--- config.mk ---
export PLATFORM = ihp-sg13g2
export DESIGN_NAME = i2c_config_sequencer
export DESIGN_NICKNAME = d
export VERILOG_FILES = /design/src/rtl/i2c_seq_pkg.sv /design/src/rtl/i2c_config_rom.sv /design/src/rtl/i2c_config_sequencer.sv
export SDC_FILE = /design/constraint.sdc
export NUM_CORES = 1
export LEC_CHECK = 0
export BUFFER_PORTS_ARGS = -buffer_cell sg13g2_buf_1
export CAP_MARGIN = 40
export CORE_ASPECT_RATIO = 1.75
export CORE_MARGIN = 24
export CORE_UTILIZATION = 30
export CTS_CLUSTER_SIZE = 4
export DETAILED_ROUTE_END_ITERATION = 12
export PLACE_DENSITY = 0.45
export SLEW_MARGIN = 20
export SYNTH_ARGS = -nofsm -noshare
export SYNTH_HDL_FRONTEND = slang
export SYNTH_SLANG_ARGS = --single-unit
--- constraint.sdc ---
create_clock -name CLOCK -period 3.1 [get_ports CLOCK]
set_input_delay 0.155 -clock CLOCK [delete_from_list [all_inputs] [get_ports CLOCK]]
set_output_delay 0.155 -clock CLOCK [all_outputs]
set_load 0.005 [all_outputs]
--- src/rtl/i2c_seq_pkg.sv ---
// Shared types and constants for the I2C configuration sequencer.
package i2c_seq_pkg;

   localparam int I2C_WORD_W     = 24;
   localparam int ROM_W          = 16;
   localparam int INDEX_W        = 6;
   localparam int MAX_REGS       = 64;
   localparam int MIN_GAP_CYCLES = 3;
   localparam int TIMEOUT_W      = 12;
   localparam logic [TIMEOUT_W-1:0] TIMEOUT_LIMIT = 12'd4095;

   typedef enum logic [2:0] {
      ST_IDLE,
      ST_LOAD,
      ST_KICK,
      ST_WAIT_DONE,
      ST_GAP,
      ST_FINISH,
      ST_FAIL
   } state_t;

   function automatic logic [I2C_WORD_W-1:0] make_word(input logic [7:0] dev_addr,
                                                      input logic [ROM_W-1:0] entry);
      return {dev_addr, entry};
   endfunction

endpackage

--- src/rtl/i2c_config_rom.sv ---
// Fixed codec register table: index -> {sub_addr, data}. Unlisted indices read as zero.
module i2c_config_rom
   import i2c_seq_pkg::*;
(
   input  logic [INDEX_W-1:0] index,
   output logic [ROM_W-1:0]   entry
);

   always_comb begin
      // NOTE: default assignment first so every path drives entry and no latch is inferred.
      entry = '0;
      case (index)
         6'd0:    entry = 16'h1E00;
         6'd1:    entry = 16'h0017;
         6'd2:    entry = 16'h0217;
         6'd3:    entry = 16'h0479;
         6'd4:    entry = 16'h0679;
         6'd5:    entry = 16'h0812;
         6'd6:    entry = 16'h0A00;
         6'd7:    entry = 16'h0C00;
         6'd8:    entry = 16'h0E42;
         6'd9:    entry = 16'h1001;
         default: entry = '0;
      endcase
   end

endmodule

--- src/rtl/i2c_config_sequencer.sv ---
// Walks the register table and drives the byte-serial I2C controller, retrying NACKed entries.
// Optional WAIT_DONE watchdog with TIMEOUT pulse when I2C_SEQ_TIMEOUT_EN is defined.
module i2c_config_sequencer
   import i2c_seq_pkg::*;
#(
   parameter int         NUM_REGS   = 10,
   parameter logic [7:0] DEV_ADDR   = 8'h34,
   parameter int         RETRY_MAX  = 3,
   parameter int         GAP_CYCLES = 16
)
(
   input  logic                  CLOCK,
   input  logic                  RESET,
   input  logic                  START,
   output logic [I2C_WORD_W-1:0] I2C_DATA_REG,
   output logic                  I2C_START_TX,
   input  logic                  I2C_TX_DONE,
   input  logic                  I2C_ACK,
   output logic                  BUSY,
   output logic                  DONE,
   output logic                  ERROR,
`ifdef I2C_SEQ_TIMEOUT_EN
   output logic                  TIMEOUT,
`endif
   output logic [INDEX_W-1:0]    CUR_INDEX
);

   localparam int GAP_W = $clog2(GAP_CYCLES);
   localparam logic [GAP_W-1:0]   GAP_LAST    = GAP_W'(GAP_CYCLES - 1);
   localparam logic [3:0]         RETRY_LIMIT = 4'(RETRY_MAX);
   localparam logic [INDEX_W-1:0] LAST_INDEX  = INDEX_W'(NUM_REGS - 1);

   if (NUM_REGS < 1 || NUM_REGS > MAX_REGS) begin : g_num_regs_check
      $error("i2c_config_sequencer: NUM_REGS must be in 1..64");
   end
   if (RETRY_MAX < 1 || RETRY_MAX > 15) begin : g_retry_check
      $error("i2c_config_sequencer: RETRY_MAX must be in 1..15");
   end
   if (GAP_CYCLES < MIN_GAP_CYCLES) begin : g_gap_check
      $error("i2c_config_sequencer: GAP_CYCLES must be at least 3");
   end

   state_t             state;
   logic [3:0]         retry_cnt;
   logic [GAP_W-1:0]   gap_cnt;
   logic [ROM_W-1:0]   rom_entry;
   logic               wdog_expired;

`ifdef I2C_SEQ_TIMEOUT_EN
   logic [TIMEOUT_W-1:0] wdog_cnt;
   assign wdog_expired = (wdog_cnt == TIMEOUT_LIMIT - 1'b1);
`else
   assign wdog_expired = 1'b0;
`endif

   i2c_config_rom u_rom (
      .index (CUR_INDEX),
      .entry (rom_entry)
   );

   // NOTE: all sequential state uses non-blocking assignments so every register samples pre-edge values.
   always_ff @(posedge CLOCK) begin
      if (RESET) begin
         state        <= ST_IDLE;
         I2C_DATA_REG <= '0;
         I2C_START_TX <= 1'b0;
         BUSY         <= 1'b0;
         DONE         <= 1'b0;
         ERROR        <= 1'b0;
         CUR_INDEX    <= '0;
         retry_cnt    <= '0;
         gap_cnt      <= '0;
`ifdef I2C_SEQ_TIMEOUT_EN
         wdog_cnt     <= '0;
         TIMEOUT      <= 1'b0;
`endif
      end else begin
         I2C_START_TX <= 1'b0;
         DONE         <= 1'b0;
`ifdef I2C_SEQ_TIMEOUT_EN
         TIMEOUT      <= 1'b0;
`endif
         case (state)
            ST_IDLE: begin
               if (START) begin
                  ERROR     <= 1'b0;
                  CUR_INDEX <= '0;
                  retry_cnt <= '0;
                  BUSY      <= 1'b1;
                  state     <= ST_LOAD;
               end
            end
            ST_LOAD: begin
               I2C_DATA_REG <= make_word(DEV_ADDR, rom_entry);
               state        <= ST_KICK;
            end
            ST_KICK: begin
               I2C_START_TX <= 1'b1;
`ifdef I2C_SEQ_TIMEOUT_EN
               wdog_cnt     <= '0;
`endif
               state        <= ST_WAIT_DONE;
            end
            ST_WAIT_DONE: begin
               // A real completion wins over a watchdog expiry landing in the same cycle.
               if (I2C_TX_DONE || wdog_expired) begin
`ifdef I2C_SEQ_TIMEOUT_EN
                  TIMEOUT <= ~I2C_TX_DONE;
`endif
                  if (I2C_TX_DONE && I2C_ACK) begin
                     retry_cnt <= '0;
                     if (CUR_INDEX == LAST_INDEX) begin
                        state <= ST_FINISH;
                     end else begin
                        CUR_INDEX <= CUR_INDEX + 1'b1;
                        gap_cnt   <= '0;
                        state     <= ST_GAP;
                     end
                  end else if (retry_cnt + 4'd1 == RETRY_LIMIT) begin
                     state <= ST_FAIL;
                  end else begin
                     retry_cnt <= retry_cnt + 4'd1;
                     gap_cnt   <= '0;
                     state     <= ST_GAP;
                  end
               end
`ifdef I2C_SEQ_TIMEOUT_EN
               else begin
                  wdog_cnt <= wdog_cnt + 1'b1;
               end
`endif
            end
            ST_GAP: begin
               if (gap_cnt == GAP_LAST) begin
                  state <= ST_LOAD;
               end else begin
                  gap_cnt <= gap_cnt + 1'b1;
               end
            end
            ST_FINISH: begin
               DONE  <= 1'b1;
               BUSY  <= 1'b0;
               state <= ST_IDLE;
            end
            ST_FAIL: begin
               ERROR <= 1'b1;
               BUSY  <= 1'b0;
               state <= ST_IDLE;
            end
            default: state <= ST_IDLE;
         endcase
      end
   end

endmodule

---- Yosys cells after proc, flatten, opt, wreduce, memory -nomap -nowiden ----
Memories as Yosys holds them, arrays and structs flattened. A register that Yosys moved wholly into a read port is not among the register bits.
Index checks and enable logic that the tools add are counted.
word-level totals
  output and inout bits ................... 34
  memory bits (writable) .................. 0
  memories kept ........................... 1
  memory bits (read-only) ................. 176
  latch bits .............................. 0
  input bits .............................. 5
  register bits after elaboration ......... 38
operators by class
  add/sub/neg operators ................... 3
  bitwise logic cells ..................... 0
  reduce and logical (&&, ||, !) cells .... 14
  multipliers ............................. 0
  $lt $le $gt $ge ......................... 0
  eq/ne operators ......................... 17
  multiplexer cells ....................... 32
  divide/modulo/power cells ............... 0
  shifts and indexed selects .............. 0
memories
  name             words  bits a word  read ports  clocked after Yosys merged registers in  write ports  RTL line              text
  (no name shown)  16     11           1           1                                        0            i2c_config_rom.sv:12  case (index)
operator list
  operator             count
  $mux 4               11
  $mux 6               4
  $mux 16              1
  $pmux 4 s2           2
  $pmux 3 s5           1
  $mux 3               4
  $ne 2x2->1 const B   6
  $pmux 6 s2           1
  $reduce_and 5->1     2
  $eq 3x3->1 const B   3
  $add 4x1->4 const B  2
  $reduce_bool 2->1    4
  $add 6x1->6 const B  1
  $eq 3x2->1 const B   2
  $eq 6x4->1 const B   1
  $ne 3x3->1 const B   2
  $mux 1               5
  $eq 4x2->1 const B   1
  $eq 4x4->1 const B   1
  $pmux 1 s2           2
  $reduce_and 2->1     2
  $reduce_and 4->1     1
  $eq 3x1->1 const B   1
  $logic_not 3->1      1
  5 further kinds      5

---- Longest topological paths before layout ----
Gate-level depths: netlist (run 1).
  word-level depth ........................ 7
  mapped depth ............................ 10

---- Cells and area by module ----
From an unflattened synthesis (run 1), not the netlist that was laid out.
second synthesis, totals
  cells, all modules ...................... 297
  area, all modules ....................... 4309.1 sq um
modules (own cells, without submodules)
  module                sequential area each (sq um)  instances  cells an instance  area each (sq um)
  i2c_config_sequencer  1861.6                        1          247                3793.9
  i2c_config_rom        0.0                           1          50                 515.2

---- Least setup slack after synthesis (run 1) ----
No wires, ideal clock.
  path type ............................... register to register
  start ................................... reg state[1]
  end ..................................... reg (tool-made name)
  data required time ...................... 2.973 ns
  cell stages (with the launch flop) ...... 10
  path slack .............................. 1.852 ns
  data arrival time ....................... 1.121 ns
  cell sequence ........................... dfrbpq_1 > buf_16 > nor2_2 > a22oi_1 > nor4_1 > nand2b_1 > buf_8 > inv_4 > or4_1 > o21ai_1
RTL lines
  what                      RTL line                    text
  start: declaration        i2c_config_sequencer.sv:43  state_t state;
  start signal: assignment  i2c_config_sequencer.sv:64  state <= ST_IDLE;
  start signal: assignment  i2c_config_sequencer.sv:90  state <= ST_LOAD;
  start signal: assignment  i2c_config_sequencer.sv:95  state <= ST_KICK;

==> results.cfg, run 1 <==
[logic_synthesis]
synth_ff_type = dfrbpq_1
yosys_warnings = 1
synth_top_area_cell = dfrbpq_1
synth-seq-cells = 42
synth_commonest_cells = dfrbpq_1, a21oi_1, nand2_1
seq_area_frac_synth = 0.5003
synth_cell_types = 36
syn_inst = 262
synth.area.top_cells = dfrbpq_1, a21oi_1, nand3_1
synth.most_common_cell = dfrbpq_1
netlist.area_leader.share = 0.5003
netlist_area_sq_mm = 0.004113
synth_area_per_cell_sq_um = 15.70

[clock_tree]
cts_setup_buffers = 0
clkTransAtPathRegs_ns = 0.03
clock-root-buffer = buf_8
cts_buffers = 9
cts_tree = done
clock_path_buffers = 2
cts_htree_levels = 3
cts_sinks = 42
clk_latency_ns = 0.17
postCtsHoldBufs = 0
cts_resized = 0

[grt]
grt_busiest_layer = Metal2
grt_use_metal3 = 0.05819
use_metal4 = 0
grt_overflow_total = 0
track_usage = 0.04290
grt_pass1_vias = 1934
use_metal2 = 0.1190
grt_max_degree = 9
grt_pass1_wl_microns = 12780
antenna_found_initial = 0

[final_layout]
area_growth_pct = 15.39
fin_nets = 343
num_antenna_cells = 0
post-route-util = 0.3554
finalNonFillerCells = 342
layout-drive-gt1-share = 0.04094
fin_area_sq_mm = 0.004746

[timing]
period_minus_slack_ns = 1.568
maxSlewHeadroom = 0.8257
rsz0062_at_grt = false
drv_fanout = 0
hold_ws_ns = 0.2407
max_freq_mhz = 637.7
skew_ns = 0.002567
tns_ns = 0
fin_crit_sh = 0.5059
finalSetupViolations = 0
setup_slack_ns = 1.532
report.final.slew_viol_count = 0
hold_viol_final = 0
worstMarginPinSlew_ns = 0.4372

[floorplan]
die_w_microns = 136.5
ios = 39
die_area_sq_mm = 0.02770
core_area_sq_mm = 0.01335
start_util = 0.3080
dieHeight_microns = 202.9
rows = 40
tap_cells = 0

[routing]
wl_metal2_microns = 4722
wl_metal4_microns = 220
wl_metal3_microns = 3252
ant_nets = 0
wire_per_inst_microns = 23.96
drcViolationCount = 0
dr.pass1.iters = 4
wirelength_microns = 8195
drt_first_iter_violations = 107
viasPerCell = 5.830
dr_total_vias = 1994

[critical_path]
critPathBufInv = 0
regToRegSetupSlack_ns = 1.53
path_cells = nand2b_1, nor4_1, a22oi_1, and2_1, or4_1, o21ai_1
cp.depth = 6
slowest_delay_ns = 0.38
required_ns = 3.14
path_delay_family = simple AND/OR/NAND/NOR gates
crit_type = flip-flop to flip-flop
crit_slowest_cell = nor4_1
crit_arrival_ns = 1.60
cp-start-kind = flip-flop
cp-end-kind = flip-flop
crit_fanout = 8
r2r_cells = 6

[placed_design]
pre_cts_ws_ns = 1.560
placed_cell_area_sq_mm = 0.004502
dp_cells = 327
gp_congestion = 0.4884
port_buffers = 28
dp_hpwl_microns = 6633

[pwr]
p_per_area_mw_per_mm2 = 251.9
power.leakage_nw = 545.8
finalPower_mw = 1.196
peakVddDrop_uv = 1640

[hold_path]
whs_path_depth = 2
hold_path.class = primary input to flip-flop

[run_status]
status = complete, no violations

[run]
maxCapViolations = 0
## path summary, 6_finish.rpt
kind                           to          from
setup / recovery        flip-flop  CUR_INDEX[0]
setup reg to reg        flip-flop  CUR_INDEX[0]
hold / removal           state[0]         RESET
hold reg to reg   I2C_DATA_REG[6]     flip-flop
## power by group
part           internal, mW  total [mW]  switching (mW)
clock                 0.219       0.362           0.143
sequential            0.747       0.753         0.00537
combinational        0.0250      0.0809          0.0559
## layer usage
layer | part of all wire | vias to the layer above
Metal4 | 0.027 | 0
Metal2 | 0.58 | 907
Metal5 | 0 | -
Metal3 | 0.40 | 46
Metal1 | - | 1041
## cell usage in the layout (no fill, tap or decap), types with 2 or more instances in the layout
master / count
buf_1: 42
a21oi_1: 32
xnor2_1: 2
nand2_1: 24
nor2_1: 19
a21o_1: 2
nand4_1: 5
buf_8: 9
o21ai_1: 15
nor4_1: 4
nor2b_1: 6
tielo: 10
or2_1: 3
dfrbpq_1: 42
a221oi_1: 3
and2_1: 8
tiehi: 42
nand3_1: 20
and4_1: 2
nor3_1: 7
inv_1: 15
nand3b_1: 4
a22oi_1: 8
or4_1: 3
nand2b_1: 7
## layout make-up
class | count | area (sq um)
fill | 914 | 8608
timing repair buffer | 42 | 304.8
inverter | 11 | 67.13
tie | 52 | 377.4
multi-input combinational | 180 | 1695
clock inverter | 6 | 32.66
clock buffer | 9 | 212.3
sequential | 42 | 2058
## kinds of logic after synthesis
kind of cell	count (synthesis)	share of synthesized area
AOI/OAI and AO/OA	61	0.1451
xor gates and xnor gates	3	0.01059
buffers and inverters	38	0.08426
DFF	42	0.5003
muxes	1	0.004411
other	2	0.003529
and+or+nand+nor	115	0.2519
No activity file was read; power rests on OpenSTA's default activity.
==> inputs of run 2 (changes only) <==
- PLACE_DENSITY: 0.45 -> 0.47
- clock period: 3.1 -> 1.35 ns (I/O delays scaled with it)
==> run 2 against run 1 <==
Utilization increased by 2.6 points. Non-clock buffer count rose by 34. Die area is the same. Global-route usage grew 0.14 points. Wire length rose by 3.2%. First-iteration DRC count shrank 25%. Design area grew 7.2%. Total power increased by 130%. Worst hold slack lost 0.097 ns. Clock skew rose by 0.00060 ns. Critical path depth is 3 higher.
==> results.cfg, run 2 (synthesized netlist as in run 1, its figures left out) <==
[run_status]
status = complete, no violations

[routing]
drcViolationCount = 0
wirelength_microns = 8461
wire_per_inst_microns = 22.50
ant_nets = 0
dr_total_vias = 2011
viasPerCell = 5.348
drt_first_iter_violations = 80
dr.pass1.iters = 5

[floorplan]
start_util = 0.3080
rows = 40
die_area_sq_mm = 0.02770
ios = 39
dieHeight_microns = 202.9
core_area_sq_mm = 0.01335
die_w_microns = 136.5
tap_cells = 0

[grt]
grt_max_degree = 9
grt_pass1_vias = 2020
grt_pass1_wl_microns = 13300
grt_overflow_total = 0
antenna_found_initial = 0
track_usage = 0.04428

[timing]
max_freq_mhz = 807.5
report.final.slew_viol_count = 0
drv_fanout = 0
rsz0062_at_grt = false
fin_crit_sh = 0.9173
maxSlewHeadroom = 0.8971
finalSetupViolations = 0
period_minus_slack_ns = 1.238
hold_viol_final = 0
tns_ns = 0
worstMarginPinSlew_ns = 0.2581
setup_slack_ns = 0.1116
hold_ws_ns = 0.1432
skew_ns = 0.003164

[clock_tree]
cts_sinks = 42
clock-root-buffer = buf_8
cts_tree = done
postCtsHoldBufs = 0
clkTransAtPathRegs_ns = 0.03
clk_latency_ns = 0.17
cts_htree_levels = 3
clock_path_buffers = 2
cts_buffers = 9

[critical_path]
crit_type = flip-flop to flip-flop
crit_arrival_ns = 1.28
r2r_cells = 9
cp-start-kind = flip-flop
crit_fanout = 8
required_ns = 1.39
cp-end-kind = flip-flop
regToRegSetupSlack_ns = 0.11

[hold_path]
whs_path_depth = 2
hold_path.class = primary input to flip-flop

[final_layout]
area_growth_pct = 23.69
fin_nets = 377
final_common_cell = buf_1
final_cell_mix = buf_1, tiehi, dfrbpq_1
num_antenna_cells = 0
layout-drive-gt1-share = 0.09043

[placed_design]
gp_congestion = 0.4870
dp_hpwl_microns = 6775
port_buffers = 28
pre_cts_ws_ns = 0.06716

[pwr]
p_per_area_mw_per_mm2 = 547.2
peakVddDrop_uv = 3299
power.leakage_nw = 519.7

[run]
maxCapViolations = 0
## run 2: cell type report
class / count / area (sq um)
flip-flops and latches: 42 / 2061
inverters: 11 / 67.13
repair buffers: 76 / 596.9
clock buffers: 9 / 212.3
tie cells: 52 / 377.4
multi-input cells: 180 / 1740
clock inverters: 6 / 32.66
fillers: 932 / 8266
## run 2: timing repair
item                       CTS  global route
setup buffers                0             3
gates resized for setup      0            11
setup endpoints to repair    0            16
## run 2: power by group
group	switching (mW)	internal [mW]	total (mW)
registers	0.0149	1.72	1.73
logic	0.134	0.0766	0.211
clock network	0.337	0.503	0.841
total	0.486	2.30	2.78
## run 2: final timing paths
check | to | from
hold reg to reg | I2C_DATA_REG[11] | flip-flop
setup reg to reg | flip-flop | CUR_INDEX[1]
setup / recovery | flip-flop | CUR_INDEX[1]
hold / removal | CUR_INDEX[4] | RESET
## run 2: metal layers
| layer | part of all wire | routed length, microns | track usage |
|---|---|---|---|
| Metal4 | 0.011 | 97 | 0 |
| Metal5 | 0 | 0 | 0 |
| Metal2 | 0.60 | 5050 | 0.1226 |
| Metal3 | 0.39 | 3313 | 0.06029 |
## run 2: worst max-delay path, cell delays in order, from the launching register on
cell and delay (ns):
dfrbpq_1 0.18, buf_1 0.13, nand3_1 0.15, nor3_2 0.12, nor2b_1 0.07, a21oi_2 0.09, inv_2 0.04, buf_2 0.12
mux2_1 0.13, o21ai_1 0.08
## run 2: stage by stage
stage	total power [mW]	util	instances	instance area [sq um]
final	2.784	0.3810	376	5088
after global routing	2.896	0.3810	376	5088
after CTS	2.808	0.3753	373	5011
after detailed placement	1.952	0.3569	358	4766
after global placement	1.951	0.3569	358	4766
after floorplan	1.894	-	312	4476
==> inputs of run 3 (changes only) <==
- CORE_UTILIZATION: 30 -> 38
- PLACE_DENSITY: 0.47 -> 0.57
==> run 3 against run 2 <==
Clock skew grew 0.0036 ns. Worst hold slack hardly changed. Sequential power about the same. Global-route usage increased by 0.37 points. Critical path type unchanged. Maximum frequency fell by 3.6%. Utilization rose by 9.8 points. Total power fell by 11%. Flip-flop and latch count unchanged. Setup slack worse by 0.046 ns. Highest routed layer is now Metal5. Clock power shrank 35%. Die area down 15%.
==> results.cfg, run 3 (synthesized netlist as in run 1, its figures left out) <==
[timing]
finalSetupViolations = 0
period_minus_slack_ns = 1.285
drv_fanout = 0
tns_ns = 0
worstMarginPinSlew_ns = 0.2644
max_freq_mhz = 778.3
skew_ns = 0.006772
report.final.slew_viol_count = 0
hold_viol_final = 0
fin_crit_sh = 0.9517
maxSlewHeadroom = 0.8945
rsz0062_at_grt = true
setup_slack_ns = 0.06516

[clock_tree]
clock_path_buffers = 2
clkTransAtPathRegs_ns = 0.05
cts_buffers = 9
cts_htree_levels = 3
clock-root-buffer = buf_4
clk_latency_ns = 0.23
postCtsHoldBufs = 0
cts_sinks = 42
cts_tree = done

[floorplan]
ios = 39
start_util = 0.3974
die_area_sq_mm = 0.02351
tap_cells = 0
die_w_microns = 126.6
rows = 35
dieHeight_microns = 185.6
core_area_sq_mm = 0.01035

[routing]
dr.pass1.iters = 4
dr_total_vias = 2054
ant_nets = 0
drt_first_iter_violations = 103
drcViolationCount = 0
wirelength_microns = 7820
wire_per_inst_microns = 20.97
viasPerCell = 5.507

[grt]
antenna_found_initial = 0
grt_max_degree = 9
use_metal4 = 0
grt_use_metal3 = 0.06770
grt_overflow_total = 0
track_usage = 0.04794
grt_pass1_wl_microns = 12260
grt_pass1_vias = 1948
use_metal2 = 0.1317
grt_busiest_layer = Metal2

[run_status]
status = complete, no violations

[critical_path]
cp-start-kind = flip-flop
crit_arrival_ns = 1.38
required_ns = 1.44
slowest_delay_ns = 0.27
path_cells = buf_2, nand2_1, o21ai_1, o21ai_1, and4_1, nand3_1, o21ai_1
cp-end-kind = flip-flop
startpoint = state[1]
cp_common_cell = o21ai_1
crit_fanout = 7
reg2reg_from = state[1]
crit_slowest_cell = and4_1
crit_type = flip-flop to flip-flop

[final_layout]
num_antenna_cells = 0
final_common_cell = buf_1
area_growth_pct = 20.47
layout-drive-gt1-share = 0.09115
fin_nets = 374
final_cell_mix = buf_1, tiehi, dfrbpq_1

[placed_design]
pre_cts_ws_ns = 0.05260
dp_hpwl_microns = 6160
port_buffers = 28
gp_congestion = 0.4975

[pwr]
finalPower_mw = 2.473
power.leakage_nw = 346.2
peakVddDrop_uv = 3056
p_per_area_mw_per_mm2 = 499.0

[hold_path]
hold_path.class = primary input to flip-flop
hold_start = START

[run]
maxCapViolations = 0
[run 3: cell count changes in the layout (fill, tap and decap cells not counted), sizes merged]
cell	before	now
buf	85	82
[run 3: report_power, final]
part	switching, mW	total [mW]	internal (mW)
registers	0.0135	1.72	1.71
logic	0.130	0.200	0.0697
clock network	0.290	0.548	0.258
[run 3: timing repair]
item	4_1_cts	5_1_grt
setup endpoints to repair	0	15
resized for setup	0	13
setup buffers	0	5
[run 3: metal layers]
layer / part of all wire / wire length (microns)
Metal3: 0.40 / 3117
Metal2: 0.57 / 4475
Metal4: 0.028 / 221
Metal5: 0.00077 / 6
[run 3: final cells by class]
type	count	area, sq um
tie cells	52	377.4
clock inverters	6	32.66
inverters	11	68.95
multi-input cells	180	1729
flip-flops and latches	42	2061
clock buffers	9	130.6
fillers	657	5396
repair buffers	73	555.2
[run 3: critical path, delay by kind of cell, from the launching register on]
family / cells / cell delay (ns)
AND/OR/NAND/NOR: 3 / 0.46
buffers and inverters: 1 / 0.11
flip-flops: 1 / 0.20
AO/OA/AOI/OAI: 3 / 0.38
[run 3: through the flow]
step / hold WS, ns / instances / utilization / cell area (sq um)
floorplan: 0.1998 / 312 / - / 4476
global placement: 0.2816 / 353 / 0.4540 / 4699
detailed placement: 0.2805 / 353 / 0.4540 / 4699
CTS: 0.1272 / 368 / 0.4698 / 4863
global route: 0.1466 / 373 / 0.4787 / 4955
finish: 0.1430 / 373 / 0.4787 / 4955
[run 3: final timing paths]
kind	end	slack, ns	cells past startpoint
max	flip-flop	0.07	7
min	state[2]	0.14	3
max reg2reg	flip-flop	0.07	7
min reg2reg	I2C_DATA_REG[11]	0.30	2
